## config.mk

```make
export PLATFORM = ihp-sg13g2
export DESIGN_NAME = moving_avg_ctrl_flat
export DESIGN_NICKNAME = d
export VERILOG_FILES = /design/src/rtl/movavg_pkg.sv /design/src/rtl/moving_avg_ctrl_if.sv /design/src/rtl/moving_avg_ctrl.sv /design/src/flat_wrapper.sv
export SDC_FILE = /design/constraint.sdc
export NUM_CORES = 1
export LEC_CHECK = 0
export BUFFER_PORTS_ARGS = -buffer_cell sg13g2_buf_2
export CORE_ASPECT_RATIO = 0.7
export CORE_MARGIN = 18
export CORE_UTILIZATION = 55
export DETAILED_ROUTE_END_ITERATION = 10
export GPL_ROUTABILITY_DRIVEN = 0
export PLACE_DENSITY = 0.74
export REMOVE_ABC_BUFFERS = 1
export SETUP_SLACK_MARGIN = 0.05
export SYNTH_ARGS = -nofsm -noshare
export SYNTH_HDL_FRONTEND = slang
export SYNTH_SLANG_ARGS = --single-unit
```

## constraint.sdc

```tcl
create_clock -name clk -period 5.8 [get_ports clk]
set_input_delay 1.16 -clock clk [delete_from_list [all_inputs] [get_ports clk]]
set_output_delay 1.16 -clock clk [all_outputs]
set_load 0.005 [all_outputs]
```

## src/rtl/movavg_pkg.sv

```systemverilog
// ---------------------------------------------------------------------------
// movavg_pkg
// Shared constants and types for the moving-average controller.
//   WIDTH      : sample width, equal to the RAM data width
//   DEPTH_LOG2 : log2 of the averaging window, equal to the RAM address width
//   DEPTH      : window length in samples
//   SUM_W      : running-sum width; wide enough that it never overflows
//   FILL_W     : width of the fill counter, which counts 0..DEPTH
//   state_t    : controller FSM states
// ---------------------------------------------------------------------------
package movavg_pkg;

  localparam int WIDTH      = 12;
  localparam int DEPTH_LOG2 = 3;
  localparam int DEPTH      = 2 ** DEPTH_LOG2;
  localparam int SUM_W      = WIDTH + DEPTH_LOG2;
  localparam int FILL_W     = DEPTH_LOG2 + 1;

  typedef enum logic [1:0] {
    IDLE   = 2'd0,
    READ   = 2'd1,
    UPDATE = 2'd2,
    OUT    = 2'd3
  } state_t;

endpackage

```

## src/rtl/moving_avg_ctrl_if.sv

```systemverilog
// ---------------------------------------------------------------------------
// moving_avg_ctrl_if
// Groups the signals of the moving-average controller into three bundles.
//   Sample stream : in_valid, in_sample, in_ready
//   Result        : out_valid, out_avg
//   RAM port      : mem_we, mem_a, mem_wd, mem_rd (mem_rd is a combinational
//                   read of mem_a)
// Modports:
//   slave  : the controller itself
//   master : the surrounding logic (sample source, RAM, result consumer)
// ---------------------------------------------------------------------------
interface moving_avg_ctrl_if;
  import movavg_pkg::*;

  logic                  in_valid;
  logic [WIDTH-1:0]      in_sample;
  logic                  in_ready;
  logic                  out_valid;
  logic [WIDTH-1:0]      out_avg;
  logic                  mem_we;
  logic [DEPTH_LOG2-1:0] mem_a;
  logic [WIDTH-1:0]      mem_wd;
  logic [WIDTH-1:0]      mem_rd;

  modport slave (
    input  in_valid, in_sample, mem_rd,
    output in_ready, out_valid, out_avg, mem_we, mem_a, mem_wd
  );

  modport master (
    output in_valid, in_sample, mem_rd,
    input  in_ready, out_valid, out_avg, mem_we, mem_a, mem_wd
  );

endinterface

```

## src/rtl/moving_avg_ctrl.sv

```systemverilog
// ---------------------------------------------------------------------------
// moving_avg_ctrl
// Runs an external 8x12 RAM as a circular buffer of the most recent samples.
// It keeps a running sum of that window and publishes the moving average
// (sum >> DEPTH_LOG2, floor). Each sample takes four cycles:
// IDLE (accept) -> READ (fetch the oldest sample) -> UPDATE (RAM write and
// sum update) -> OUT (out_valid pulse).
// Ports:
//   clk     : system clock
//   reset_n : synchronous active-low reset
//   clear   : synchronous flush; empties the window and keeps the RAM contents
//   bypass  : only present when MOVAVG_BYPASS_EN is defined; out_avg then
//             takes the raw sample, while the window is still maintained
//   bus     : moving_avg_ctrl_if.slave (sample stream, result, RAM port)
// Optional feature macro: MOVAVG_BYPASS_EN
// ---------------------------------------------------------------------------
module moving_avg_ctrl
  import movavg_pkg::*;
(
  input  logic clk,
  input  logic reset_n,
  input  logic clear,
`ifdef MOVAVG_BYPASS_EN
  input  logic bypass,
`endif
  moving_avg_ctrl_if.slave bus
);

  state_t                r_state;
  logic [WIDTH-1:0]      r_sample;
  logic [WIDTH-1:0]      r_old;
  logic [SUM_W-1:0]      r_sum;
  logic [DEPTH_LOG2-1:0] r_wr_ptr;
  logic [FILL_W-1:0]     r_fill;
  logic                  r_in_ready;
  logic                  r_out_valid;
  logic [WIDTH-1:0]      r_out_avg;
  logic                  r_mem_we;
  logic [WIDTH-1:0]      r_mem_wd;

  logic [SUM_W-1:0]      w_sum_next;
  logic [WIDTH-1:0]      w_avg;
  logic [WIDTH-1:0]      w_out_load;

  // The oldest sample leaves the window and the new sample enters it.
  // r_old is zero until the window is full.
  assign w_sum_next = r_sum - {{DEPTH_LOG2{1'b0}}, r_old} + {{DEPTH_LOG2{1'b0}}, r_sample};
  assign w_avg      = w_sum_next[SUM_W-1:DEPTH_LOG2];

`ifdef MOVAVG_BYPASS_EN
  assign w_out_load = bypass ? r_sample : w_avg;
`else
  assign w_out_load = w_avg;
`endif

  // Controller FSM: sample handshake, window bookkeeping and registered outputs.
  always_ff @(posedge clk) begin
    if (!reset_n) begin
      r_state     <= IDLE;
      r_sample    <= {WIDTH{1'b0}};
      r_old       <= {WIDTH{1'b0}};
      r_sum       <= {SUM_W{1'b0}};
      r_wr_ptr    <= {DEPTH_LOG2{1'b0}};
      r_fill      <= {FILL_W{1'b0}};
      r_in_ready  <= 1'b1;
      r_out_valid <= 1'b0;
      r_out_avg   <= {WIDTH{1'b0}};
      r_mem_we    <= 1'b0;
      r_mem_wd    <= {WIDTH{1'b0}};
    end else if (clear) begin
      // The flush drops any sample in flight. out_avg keeps its last value.
      r_state     <= IDLE;
      r_sum       <= {SUM_W{1'b0}};
      r_wr_ptr    <= {DEPTH_LOG2{1'b0}};
      r_fill      <= {FILL_W{1'b0}};
      r_in_ready  <= 1'b1;
      r_out_valid <= 1'b0;
      r_mem_we    <= 1'b0;
    end else begin
      r_out_valid <= 1'b0;
      r_mem_we    <= 1'b0;
      case (r_state)
        IDLE: begin
          if (bus.in_valid && r_in_ready) begin
            r_sample   <= bus.in_sample;
            r_in_ready <= 1'b0;
            r_state    <= READ;
          end else begin
            r_state    <= IDLE;
          end
        end
        READ: begin
          // The RAM is never cleared, so its slot is only trusted once the
          // window has been filled since the last reset or clear.
          r_old    <= (r_fill == FILL_W'(DEPTH)) ? bus.mem_rd : {WIDTH{1'b0}};
          r_mem_we <= 1'b1;
          r_mem_wd <= r_sample;
          r_state  <= UPDATE;
        end
        UPDATE: begin
          r_sum       <= w_sum_next;
          r_wr_ptr    <= r_wr_ptr + DEPTH_LOG2'(1);
          r_fill      <= (r_fill == FILL_W'(DEPTH)) ? r_fill : r_fill + FILL_W'(1);
          r_out_valid <= 1'b1;
          r_out_avg   <= w_out_load;
          r_state     <= OUT;
        end
        OUT: begin
          r_in_ready <= 1'b1;
          r_state    <= IDLE;
        end
        default: begin
          r_in_ready <= 1'b1;
          r_state    <= IDLE;
        end
      endcase
    end
  end

  assign bus.in_ready  = r_in_ready;
  assign bus.out_valid = r_out_valid;
  assign bus.out_avg   = r_out_avg;
  assign bus.mem_a     = r_wr_ptr;
  assign bus.mem_wd    = r_mem_wd;
  // The write strobe is registered. It is also qualified by reset_n and clear
  // so that a reset or flush arriving during UPDATE cancels the RAM write.
  assign bus.mem_we    = r_mem_we & reset_n & ~clear;

endmodule

```

## src/flat_wrapper.sv

```systemverilog
// flat-port wrapper written by rule: the top's interface ports become plain ports
module moving_avg_ctrl_flat import movavg_pkg::*;
  (clk, reset_n, clear, bus_in_valid, bus_in_sample, bus_mem_rd, bus_in_ready, bus_out_valid, bus_out_avg, bus_mem_we, bus_mem_a, bus_mem_wd);
  moving_avg_ctrl_if bus_i ();
  input  logic clk;
  input  logic reset_n;
  input  logic clear;
  input wire logic [$bits(bus_i.in_valid)-1:0] bus_in_valid;
  input wire logic [$bits(bus_i.in_sample)-1:0] bus_in_sample;
  input wire logic [$bits(bus_i.mem_rd)-1:0] bus_mem_rd;
  output wire logic [$bits(bus_i.in_ready)-1:0] bus_in_ready;
  output wire logic [$bits(bus_i.out_valid)-1:0] bus_out_valid;
  output wire logic [$bits(bus_i.out_avg)-1:0] bus_out_avg;
  output wire logic [$bits(bus_i.mem_we)-1:0] bus_mem_we;
  output wire logic [$bits(bus_i.mem_a)-1:0] bus_mem_a;
  output wire logic [$bits(bus_i.mem_wd)-1:0] bus_mem_wd;
  assign bus_i.in_valid = bus_in_valid;
  assign bus_i.in_sample = bus_in_sample;
  assign bus_i.mem_rd = bus_mem_rd;
  assign bus_in_ready = bus_i.in_ready;
  assign bus_out_valid = bus_i.out_valid;
  assign bus_out_avg = bus_i.out_avg;
  assign bus_mem_we = bus_i.mem_we;
  assign bus_mem_a = bus_i.mem_a;
  assign bus_mem_wd = bus_i.mem_wd;
  moving_avg_ctrl u_core (.clk(clk), .reset_n(reset_n), .clear(clear), .bus(bus_i));
endmodule
```

==> impl_summary.txt, run 1 <==
----------------------------------------------------
[Yosys]
  Seq/Total Area, Yosys ... 45.2%
  Primary FF master, synth ... dfrbpq_1
  Average cell area after synthesis ... 15.1 µm²
  Cell with the most instances after synthesis ... dfrbpq_1
  Fraction of synthesized cell area taken by the top area cell type ... 45.2%
  Synth cell count leaders ... 75 x dfrbpq_1, 67 x nor2_1, 56 x a21oi_1
  Flip-flop and latch count after synthesis ... 75
  Cell area after synthesis ... 8130 µm²
  Top post-synthesis cells by area ... dfrbpq_1 45%, a21oi_1 6.3%, nor2_1 6.0%, xnor2_1 5.0%, nand2_1 4.8%
  Yosys warning count ... 1
  Gate count after technology mapping ... 538
  Synth area leader ... dfrbpq_1
  Yosys cell types ... 34

[Detailed routing]
  Average vias per placed instance ... 5.72
  Routed length on Metal3 ... 7.13 mm
  DRT antenna net count ... 0
  Detailed-route via count ... 3885
  Metal4 routed wirelength ... 430 µm
  Starting DRC count in detailed routing ... 301
  Detailed-router iteration count before antenna repair ... 4
  DRC viols ... 0
  Post-route Metal2 wirelength ... 7.92 mm
  Total length of routed wires ... 15.5 mm
  Wire length per cell ... 22.8 µm

[Global route]
  Wire length of the first global-routing pass ... 24.7 mm
  Largest net degree at the start of global routing ... 17
  Number of antenna violations at the first check in global routing ... 0
  Number of global-route vias before repair ... 3962
  GR Util Metal3 ... 14.1%
  Congestion Overflow GR ... 0
  Most used routing layer ... Metal2
  Overall fraction of global-route tracks in use ... 8.53%
  Metal2 routing resource usage after global routing ... 20.7%
  Global-route track usage on Metal4 ... 0.0719%

[Clock tree]
  Latest clock arrival within the worst-skew pair ... 0.29 ns
  Inserted Clock Buffers ... 17
  Hold-fix buffer count after cts ... 0
  TritonCTS clock tree ... built
  Longest Clk Path Bufs ... 2
  TritonCTS sink count ... 75
  CTS HTree Levels ... 4
  Worst-path clk slew ... 0.03 ns
  Post-cts sizing count ... 0
  Postcts setup bufs ... 0
  Clock root buffer ... buf_8

[Die]
  Die Y ... 138 µm
  Die area ... 25000 µm²
  Effective utilization at floorplan ... 57.0%
  Core region area ... 14200 µm²
  Number of placed I/O pins ... 58
  Std-Cell Rows ... 26
  Number of well-tap cells placed ... 0
  Width of the die ... 181 µm

[Power]
  Static leakage ... 0.332 µW
  Worst VDD drop ... 5.75 mV
  PwrDens ... 143 nW/µm²

[STA]
  Max Slew Vio Count ... 0
  Normalized max-slew margin ... 82.1%
  Actual slew at the worst max-slew pin ... 0.448 ns
  Final-layout setup total negative slack ... 0 ns
  Max Fclk ... 337 MHz
  Period Utilization, post-route ... 51.2%
  Final number of setup-violating endpoints ... 0
  Final Hold Fails ... 0
  Unrepaired setup endpoints after global routing ... false
  Setup clock skew after layout ... 0.00743 ns
  Post-route worst setup slack ... 2.83 ns
  Period minus WS final ... 2.97 ns
  Pins over their fanout limit ... 1

[Critical path]
  Cell family contributing the most delay on the critical path ... simple AND/OR/NAND/NOR gates
  Cell breakdown of the critical path ... buf_2 > inv_1 > nor2_1 > and2_1 > buf_2
  Critical register-to-register path endpoint ... u_core.r_sum[13]
  Slowest stage cell, crit path ... nor2_1
  Last element of the critical path ... bus_mem_we
  Startpoint of the lowest-slack register-to-register path ... u_core.r_sample[1]
  WP buf/inv ... 3
  Worst r2r path cells ... 11
  Peak per-stage delay on the critical path ... 0.27 ns
  Worst setup path class ... in -> out
  Most numerous cell on the critical path ... buf_2
  Data arrival at the endpoint of the critical path ... 1.81 ns
  Critical Path Stages ... 5
  Crit. End Element ... output pin
  Crit-path max FO ... 7
  R2R Setup Slk ... 3.19 ns
  Crit path from ... reset_n
  CP Data Required Time ... 4.64 ns
  Startpoint Class ... input port

[Placed design]
  Total instance count after detailed placement ... 657
  Post-DP HPWL ... 12.2 mm
  Pre-CTS setup slack ... 2.84 ns
  Port buffer count ... 57

[Final layout]
  Share of cells above drive strength 1 ... 12.1%
  Count of filler cells inserted in the layout ... 692
  Synth-to-layout area growth ... 21.1%
  Number of antenna diodes ... 0
  Number of standard cells in the final layout excluding fillers ... 679
  Final core utilization ... 69.1%
  Total Nets Final ... 704

[Run status]
  Status ... complete, but fails checks
  Violations in the final reports ... max-fanout violations

[Hold path]
  Path type of the worst min-delay path ... reg -> reg

[Job]
  Max Cap Violations ... 0

----------------------------------------------------
-- metal layers --
layer   vias up  part of all wire, %
Metal5        -                    0
Metal2     1725                   51
Metal4        0                  2.8
Metal1     2074                    -
Metal3       86                   46
-- kinds of logic (layout without fill, tap and decap cells) --
family | after synthesis | count (layout) | share of synthesized area [%]
DFF | 75 | 75 | 45.2
xor gates and xnor gates | 41 | 41 | 7.32
and+or+nand+nor | 229 | 229 | 23.8
other | 1 | 75 | 0.0893
muxes | 18 | 18 | 4.06
buffers and inverters | 55 | 122 | 4.82
AOI/OAI and AO/OA | 119 | 119 | 14.7
-- placed cells by master (no fill, tap or decap), drive strengths merged, types with 3 or more instances in the layout --
cell | netlist | final
or4 | 3 | 3
and2 | 19 | 19
nor2b | 16 | 16
dfrbpq | 75 | 75
nand2 | 55 | 55
o21ai | 29 | 29
nand3 | 17 | 17
inv | 18 | 23
or2 | 5 | 5
nor3 | 11 | 11
xnor2 | 28 | 28
a22oi | 15 | 15
nand4 | 6 | 6
mux2 | 18 | 18
buf | 37 | 99
or3 | 6 | 6
a21oi | 60 | 60
tiehi | 1 | 75
a21o | 9 | 9
nor2 | 67 | 67
xor2 | 13 | 13
nand2b | 17 | 17
a221oi | 6 | 6
-- worst min-delay path: stages, from the launching register on --
cell	delay [ns]
dfrbpq_1	0.17
nand2_1	0.03
a21oi_1	0.05
-- report_power, final --
| part | total (µW) | internal, µW | switching [µW] |
|---|---|---|---|
| Combinational | 105 | 41.6 | 63.8 |
| Sequential | 713 | 709 | 4.74 |
| Clock | 590 | 415 | 175 |
-- sequential cells by signal, summed over array words and instances (netlist names) --
register              flops
u_core.r_sample          12
u_core.bus.out_valid      1
u_core.bus.in_ready       1
u_core.r_mem_we           1
u_core.r_fill             4
u_core.r_old             12
u_core.bus.mem_wd        12
u_core.r_sum             15
u_core.bus.out_avg       12
u_core.bus.mem_a          3
u_core.r_state            2
-- how the worst min path moves through the flow --
| stage | start | cells after the start | to |
|---|---|---|---|
| 6_report | u_core.bus.mem_wd[4] | 2 | u_core.bus.mem_wd[4] |
| 5_1_grt | u_core.bus.mem_wd[7] | 2 | u_core.bus.mem_wd[7] |
| 4_1_cts | u_core.bus.mem_wd[4] | 2 | u_core.bus.mem_wd[4] |
| 3_5_place_dp | u_core.bus.mem_wd[2] | 2 | u_core.bus.mem_wd[2] |
| 3_3_place_gp | u_core.bus.out_avg[8] | 2 | u_core.bus.out_avg[8] |
| 2_1_floorplan | u_core.bus.out_avg[1] | 2 | u_core.bus.out_avg[1] |
-- area by class of cell --
type	count	area, µm²	area share (%)
repair buffers	82	699	7.10
inverters	18	98.0	0.995
clock buffers	17	749	7.61
tie cells	75	544	5.53
multi-input cells	407	4050	41.2
flip-flops and latches	75	3670	37.3
clock inverters	5	27.2	0.276
-- per-stage QoR --
step	instance area [µm²]	hold WS (ns)	power [µW]
finish	9840	0.294	1410
global route	9840	0.308	1450
CTS	9840	0.298	1420
detailed placement	9070	0.290	822
global placement	9070	0.284	819
floorplan	8370	0.273	792
No activity file was read; power rests on OpenSTA's default activity.
==> inputs of run 2 (changes only) <==
==> constraint.sdc (replaced) <==
create_clock -name clk -period 2.9 [get_ports clk]
set_input_delay 0.58 -clock clk [delete_from_list [all_inputs] [get_ports clk]]
set_output_delay 0.58 -clock clk [all_outputs]
set_load 0.005 [all_outputs]
==> run 2 against run 1 <==
Net effect: sequential power is 100% higher; clock power is 100% higher; die area stayed put; the run still ends with max-fanout violations unresolved; critical endpoint is now u_core.r_sum[13]; cell count stayed put; largest cell class unchanged; non-clock buffer count stayed put; sequential share of layout area stayed put; highest routed layer unchanged; utilization stayed put; cell area stayed put; register-to-register slack worse by 2.8 ns; combinational power is 100% higher; count of clock-buffer cells in the layout stayed put; global-route usage is 0.45 points higher.
==> impl_summary.txt, run 2 (synthesized netlist as in run 1, its figures left out) <==
----------------------------------------------------
[Detailed routing]
  Starting DRC count in detailed routing ... 206 (-32%)
  Total length of routed wires ... 16.4 mm (+6.0%)
  Post-route Metal2 wirelength ... 7.85 mm (-0.96%)
  DRC viols ... 0 (unchanged)
  Average vias per placed instance ... 5.86 (+2.4%)
  Metal4 routed wirelength ... 572 µm (+33%)
  Detailed-router iteration count before antenna repair ... 5 (+1)
  Detailed-route via count ... 3979 (+2.4%)
  DRT antenna net count ... 0 (unchanged)
  Wire length per cell ... 24.2 µm (+6.0%)
  Routed length on Metal3 ... 7.99 mm (+12%)

[Clock tree]
  CTS HTree Levels ... 4 (unchanged)
  Hold-fix buffer count after cts ... 0 (unchanged)
  Post-cts sizing count ... 0 (unchanged)
  Clock root buffer ... buf_8
  Inserted Clock Buffers ... 17 (unchanged)
  Longest Clk Path Bufs ... 2 (unchanged)
  TritonCTS clock tree ... built
  Worst-path clk slew ... 0.03 ns (about the same)
  Latest clock arrival within the worst-skew pair ... 0.29 ns (about the same)
  TritonCTS sink count ... 75 (unchanged)
  Postcts setup bufs ... 0 (unchanged)

[Final layout]
  Commonest cells after routing, fill and taps aside ... 75 x dfrbpq_1, 75 x tiehi, 67 x nor2_1
  Share of cells above drive strength 1 ... 12.1% (unchanged)
  Register name with the most flops ... u_core.r_sum
  Synth-to-layout area growth ... 21.1% (unchanged)
  Number of flip-flops in the largest register ... 15 (unchanged)
  Number of antenna diodes ... 0 (unchanged)
  Total Nets Final ... 704 (unchanged)
  Total non-filler cell area in the finished layout ... 9840 µm² (unchanged)

[STA]
  Final-layout setup total negative slack ... 0 ns (unchanged)
  Max Fclk ... 406 MHz
  Pins over their fanout limit ... 1 (unchanged)
  Final Hold Fails ... 0 (unchanged)
  Period Utilization, post-route ... 84.9%
  Actual slew at the worst max-slew pin ... 0.438 ns (-0.0107 ns)
  Setup clock skew after layout ... 0.00565 ns (-0.00178 ns)
  Final number of setup-violating endpoints ... 0 (unchanged)
  Max Slew Vio Count ... 0 (unchanged)
  Unrepaired setup endpoints after global routing ... false
  Period minus WS final ... 2.46 ns
  Normalized max-slew margin ... 82.5% (+0.43 points)

[Hold path]
  Path type of the worst min-delay path ... reg -> reg
  Cell depth of the worst min-delay path ... 2 (unchanged)
  Hold path startpoint ... u_core.bus.mem_wd[2]
  Min-Delay Endpoint ... u_core.bus.mem_wd[2]

[Critical path]
  Crit. End Element ... register
  Cell breakdown of the critical path ... xor2_1 > xor2_1 > o21ai_1 > a221oi_1 > nand2_2 > a221oi_1 > o21ai_1 > a21o_1 > or4_1 > a21oi_2 > mux2_1
  Peak per-stage delay on the critical path ... 0.27 ns (about the same)
  CP Data Required Time ... 3.07 ns (-1.57 ns)
  Data arrival at the endpoint of the critical path ... 2.63 ns (+0.82 ns)
  Critical register-to-register path endpoint ... u_core.r_sum[13]
  Crit-path max FO ... 5 (-2)
  Worst r2r path cells ... 11 (unchanged)
  Startpoint of the lowest-slack register-to-register path ... u_core.r_sample[1]
  Startpoint Class ... register
  Cell family contributing the most delay on the critical path ... compound AO/OA/AOI/OAI gates
  Critical Path Stages ... 11 (+6)
  Slowest stage cell, crit path ... a221oi_1
  Worst setup path class ... reg -> reg
  R2R Setup Slk ... 0.44 ns (-2.75 ns)
  WP buf/inv ... 0 (-3)

[Job]
  Max Cap Violations ... 0 (unchanged)

[Global route]
  Number of global-route vias before repair ... 4004 (+1.1%)
  Congestion Overflow GR ... 0 (unchanged)
  Largest net degree at the start of global routing ... 17 (unchanged)
  Wire length of the first global-routing pass ... 25.7 mm (+4.4%)
  Overall fraction of global-route tracks in use ... 8.98% (+0.45 points)
  Number of antenna violations at the first check in global routing ... 0 (unchanged)

[Power]
  Worst VDD drop ... 6.28 mV (+9.3%)
  PwrDens ... 287 nW/µm² (+100%)
  Static leakage ... 0.331 µW (-0.36%)

[Die]
  Die area ... 25000 µm² (unchanged)
  Die Y ... 138 µm (unchanged)
  Core region area ... 14200 µm² (unchanged)
  Effective utilization at floorplan ... 57.0% (unchanged)
  Number of well-tap cells placed ... 0 (unchanged)
  Std-Cell Rows ... 26 (unchanged)
  Width of the die ... 181 µm (unchanged)
  Number of placed I/O pins ... 58 (unchanged)

[Run status]
  Violations in the final reports ... max-fanout violations
  Status ... complete, but fails checks

[Placed design]
  Dpl cell area ... 9070 µm² (unchanged)
  Port buffer count ... 57 (unchanged)
  Post-DP HPWL ... 12.7 mm (+4.1%)

----------------------------------------------------
-- run 2: area by class of cell --
cell class	count	area [µm²]
Inverter	18	98.0
Tie cell	75	544
Multi-Input combinational cell	407	4050
Sequential cell	75	3670
Clock inverter	5	27.2
Timing Repair Buffer	82	699
Fill cell	693	4400
Clock buffer	17	749
-- run 2: through the flow --
step | hold slack (ns) | instances | power [µW] | setup WS, ns | util, %
floorplan | 0.273 | 575 | 1580 | 0.819 | -
detailed placement | 0.287 | 657 | 1650 | 0.526 | 63.7
global placement | 0.286 | 657 | 1640 | 0.654 | 63.7
global route | 0.316 | 679 | 2910 | 0.298 | 69.1
CTS | 0.295 | 679 | 2840 | 0.494 | 69.1
finish | 0.299 | 679 | 2830 | 0.438 | 69.1
-- run 2: worst max path at each step --
| stage | from | to | slack, ns |
|---|---|---|---|
| after detailed placement | u_core.r_sample[1] | u_core.r_sum[13] | 0.53 |
| after CTS | u_core.r_sample[1] | u_core.r_sum[13] | 0.49 |
| after global routing | u_core.r_sample[1] | u_core.r_sum[13] | 0.30 |
| after global placement | u_core.r_sample[1] | u_core.r_sum[13] | 0.65 |
| final | u_core.r_sample[1] | u_core.r_sum[13] | 0.44 |
| after floorplan | u_core.r_sample[1] | u_core.r_sum[13] | 0.82 |
-- run 2: report_power, final --
part           total [µW]  internal [µW]  switching, µW
registers            1430           1420           10.4
clock network        1190            829            356
logic                 213           83.1            130
total                2830           2330            497
-- run 2: routing by layer --
layer | vias to the layer above | part of all wire (%) | global-route usage, %
Metal3 | 114 | 49 | 15.6
Metal4 | 0 | 3.5 | 0.0539
Metal2 | 1791 | 48 | 20.9
Metal5 | - | 0 | 0
Metal1 | 2074 | - | -
-- run 2: worst min-delay path, stage by stage, from the launching register on --
cell and delay [ns]:
dfrbpq_1 0.17, nand2_1 0.03, a21oi_1 0.05
==> inputs of run 3 (changes only) <==
--- a/config.mk
+++ b/config.mk
@@ -5,13 +5,14 @@
 export SDC_FILE = /design/constraint.sdc
 export NUM_CORES = 1
 export LEC_CHECK = 0
+export ABC_AREA = 1
 export BUFFER_PORTS_ARGS = -buffer_cell sg13g2_buf_2
 export CORE_ASPECT_RATIO = 0.7
 export CORE_MARGIN = 18
-export CORE_UTILIZATION = 55
+export CORE_UTILIZATION = 52
 export DETAILED_ROUTE_END_ITERATION = 10
 export GPL_ROUTABILITY_DRIVEN = 0
-export PLACE_DENSITY = 0.74
+export PLACE_DENSITY = 0.75
 export REMOVE_ABC_BUFFERS = 1
 export SETUP_SLACK_MARGIN = 0.05
 export SYNTH_ARGS = -nofsm -noshare
==> constraint.sdc (replaced) <==
create_clock -name clk -period 2.06 [get_ports clk]
set_input_delay 0.412 -clock clk [delete_from_list [all_inputs] [get_ports clk]]
set_output_delay 0.412 -clock clk [all_outputs]
set_load 0.005 [all_outputs]
==> run 3 against run 2 <==
Net effect: critical path type unchanged; worst setup slack got worse by 0.33 ns; the flow still finishes with violations (max-fanout violations); cell count is 8.5% lower; area after synthesis fell by 14%; power grew 19%; clock power fell by 17%; routed wire length decreased by 20%; first-iteration DRC count fell by 16%; sequential cell count unchanged; die area is 7.1% lower; count of clock-buffer cells in the layout unchanged.
==> impl_summary.txt, run 3 <==
----------------------------------------------------
[Detailed routing]
  DRT antenna net count ... 0 (unchanged)
  DRC viols ... 0 (unchanged)
  Detailed-router iteration count before antenna repair ... 4 (-1)
  Detailed-route via count ... 3380 (-15%)
  Metal4 routed wirelength ... 276 µm (-52%)
  Routed length on Metal3 ... 6.23 mm (-22%)
  Starting DRC count in detailed routing ... 174 (-16%)
  Wire length per cell ... 21.2 µm (-12%)
  Average vias per placed instance ... 5.44 (-7.1%)
  Post-route Metal2 wirelength ... 6.64 mm (-15%)
  Total length of routed wires ... 13.2 mm (-20%)

[Critical path]
  Crit-path max FO ... 3 (-2)
  Crit. End Element ... register
  Worst setup path class ... reg -> reg
  Data arrival at the endpoint of the critical path ... 2.17 ns (-0.46 ns)
  Startpoint Class ... register
  CP Data Required Time ... 2.28 ns (-0.79 ns)

[Clock tree]
  Latest clock arrival within the worst-skew pair ... 0.34 ns (+0.05 ns)
  Worst-path clk slew ... 0.03 ns (about the same)
  Inserted Clock Buffers ... 17 (unchanged)
  Longest Clk Path Bufs ... 2 (unchanged)
  TritonCTS sink count ... 75 (unchanged)
  TritonCTS clock tree ... built
  CTS HTree Levels ... 4 (unchanged)
  Clock root buffer ... buf_4
  Hold-fix buffer count after cts ... 0 (unchanged)

[STA]
  Normalized max-slew margin ... 84.8% (+2.3 points)
  Max Fclk ... 511 MHz (+26%)
  Final Hold Fails ... 0 (unchanged)
  Pins over their fanout limit ... 1 (unchanged)
  Final number of setup-violating endpoints ... 0 (unchanged)
  Unrepaired setup endpoints after global routing ... true
  Period Utilization, post-route ... 95.0% (+10 points)
  Max Slew Vio Count ... 0 (unchanged)
  Period minus WS final ... 1.96 ns (-0.506 ns)
  Setup clock skew after layout ... 0.00530 ns (-0.000342 ns)
  Actual slew at the worst max-slew pin ... 0.381 ns (-0.0569 ns)

[Global route]
  Number of global-route vias before repair ... 3526 (-12%)
  Wire length of the first global-routing pass ... 21.2 mm (-18%)
  Overall fraction of global-route tracks in use ... 8.01% (-0.98 points)
  Number of antenna violations at the first check in global routing ... 0 (unchanged)
  Congestion Overflow GR ... 0 (unchanged)
  Largest net degree at the start of global routing ... 17 (unchanged)

[Run status]
  Status ... complete, but fails checks
  Violations in the final reports ... max-fanout violations

[Placed design]
  Port buffer count ... 57 (unchanged)
  Total instance count after detailed placement ... 587 (-11%)
  Post-DP HPWL ... 10.2 mm (-19%)

[Final layout]
  Number of standard cells in the final layout excluding fillers ... 621 (-8.5%)
  Number of flip-flops in the largest register ... 15 (unchanged)
  Share of cells above drive strength 1 ... 16.4% (+4.3 points)
  Register name with the most flops ... u_core.r_sum
  Final core utilization ... 66.3% (-2.8 points)
  Synth-to-layout area growth ... 23.7%
  Total Nets Final ... 646 (-8.2%)
  Number of antenna diodes ... 0 (unchanged)
  Commonest cells after routing, fill and taps aside ... 75 x tiehi, 72 x dfrbpq_1, 69 x a21oi_1
  Most frequent standard cell in the layout excluding fill and tap cells ... tiehi
  Count of filler cells inserted in the layout ... 649 (-6.3%)

[Yosys]
  Synth area leader ... dfrbpq_1
  Synth cell count leaders ... 75 x dfrbpq_1, 71 x a21oi_1, 55 x o21ai_1
  Fraction of synthesized cell area taken by the top area cell type ... 52.7% (+7.5 points)
  Yosys cell types ... 25 (-26%)
  Cell with the most instances after synthesis ... dfrbpq_1
  Primary FF master, synth ... dfrbpq_1
  Yosys warning count ... 1 (unchanged)
  Cell area after synthesis ... 6980 µm² (-14%)
  Flip-flop and latch count after synthesis ... 75 (unchanged)
  Average cell area after synthesis ... 15.5 µm² (+2.6%)
  Gate count after technology mapping ... 450 (-16%)
  Top post-synthesis cells by area ... dfrbpq_1 53%, a21oi_1 9.2%, o21ai_1 7.2%, xnor2_1 5.8%, nand2_1 5.0%
  Seq/Total Area, Yosys ... 52.7% (+7.5 points)

[Power]
  Pwr Total ... 3360 µW (+19%)
  Worst VDD drop ... 5.67 mV (-9.7%)
  PwrDens ... 389 nW/µm² (+36%)
  Static leakage ... 0.320 µW (-3.2%)

[Die]
  Effective utilization at floorplan ... 53.6% (-3.5 points)
  Std-Cell Rows ... 25 (-3.8%)
  Number of well-tap cells placed ... 0 (unchanged)
  Die area ... 23200 µm² (-7.1%)
  Die Y ... 133 µm (-3.5%)
  Core region area ... 13000 µm² (-8.6%)
  Number of placed I/O pins ... 58 (unchanged)
  Width of the die ... 174 µm (-3.8%)

[Hold path]
  Path type of the worst min-delay path ... in -> reg

[Job]
  Max Cap Violations ... 0 (unchanged)

----------------------------------------------------
## run 3: repair_timing
item | 4_1_cts | 5_1_grt
gates resized for setup | 0 | 14
endpoints found under the setup margin | 0 | 10
setup buffers | 0 | 12
## run 3: cell type report
cell class,instances,area [µm²],area share (%)
clock inverters,5,27.2,0.315
clock buffers,17,392,4.54
flip-flops and latches,75,3680,42.6
tie cells,75,544,6.31
inverters,39,214,2.48
multi-input cells,317,2990,34.7
repair buffers,93,778,9.02
## run 3: worst paths after layout
kind,from,end,slack (ns),cells past startpoint
hold / removal,bus_mem_rd[4],u_core.r_old[4],0.25,3
setup / recovery,u_core.r_old[2],u_core.r_sum[13],0.10,18
setup reg to reg,u_core.r_old[2],u_core.r_sum[13],0.10,18
hold reg to reg,u_core.r_sum[0],u_core.r_sum[0],0.29,2
## run 3: power by group
part	switching, µW	internal [µW]
Sequential	16.1	2010
Clock	396	593
Combinational	209	132
Total	621	2740
## run 3: worst max-delay path: stages, from the launching register on
cell and delay, ns:
dfrbpq_1 0.21, xnor2_1 0.13, xnor2_1 0.16, xor2_1 0.12, o21ai_1 0.17, nand2_2 0.09, nand3_1 0.06, nand3_1 0.13
nand2_2 0.06, nand3_1 0.11, nand2_2 0.05, nand3_1 0.10, nand2_2 0.06, nand3_1 0.11, nand2_2 0.06, nand2_2 0.05
nand2b_2 0.03, nand2_2 0.07, a21oi_2 0.06
## run 3: per-layer routing
layer / vias up / part of all wire (%) / global-route usage, %
Metal4: 2 / 2.1 / 0.0996
Metal3: 56 / 47 / 13.9
Metal1: 1818 / - / -
Metal2: 1504 / 50 / 18.6
Metal5: - / 0.061 / 0
## run 3: through the flow
stage	setup TNS (ns)	hold WS (ns)	setup slack [ns]	cell area, µm²
2_1_floorplan	0	0.264	0.200	7380
3_3_place_gp	0	0.275	0.193	8070
6_report	0	0.251	0.104	8630
5_1_grt	-0.158	0.228	-0.0640	8630
3_5_place_dp	0	0.283	0.0802	8070
4_1_cts	0	0.239	0.0725	8490
## run 3: cells by family after synthesis
group | count (synthesis) | share of synthesized area, %
AND/OR/NAND/NOR | 146 | 17.0
buffers and inverters | 57 | 4.94
XOR/XNOR | 33 | 6.87
other | 1 | 0.104
AO/OA/AOI/OAI | 138 | 18.4
flip-flops | 75 | 52.7
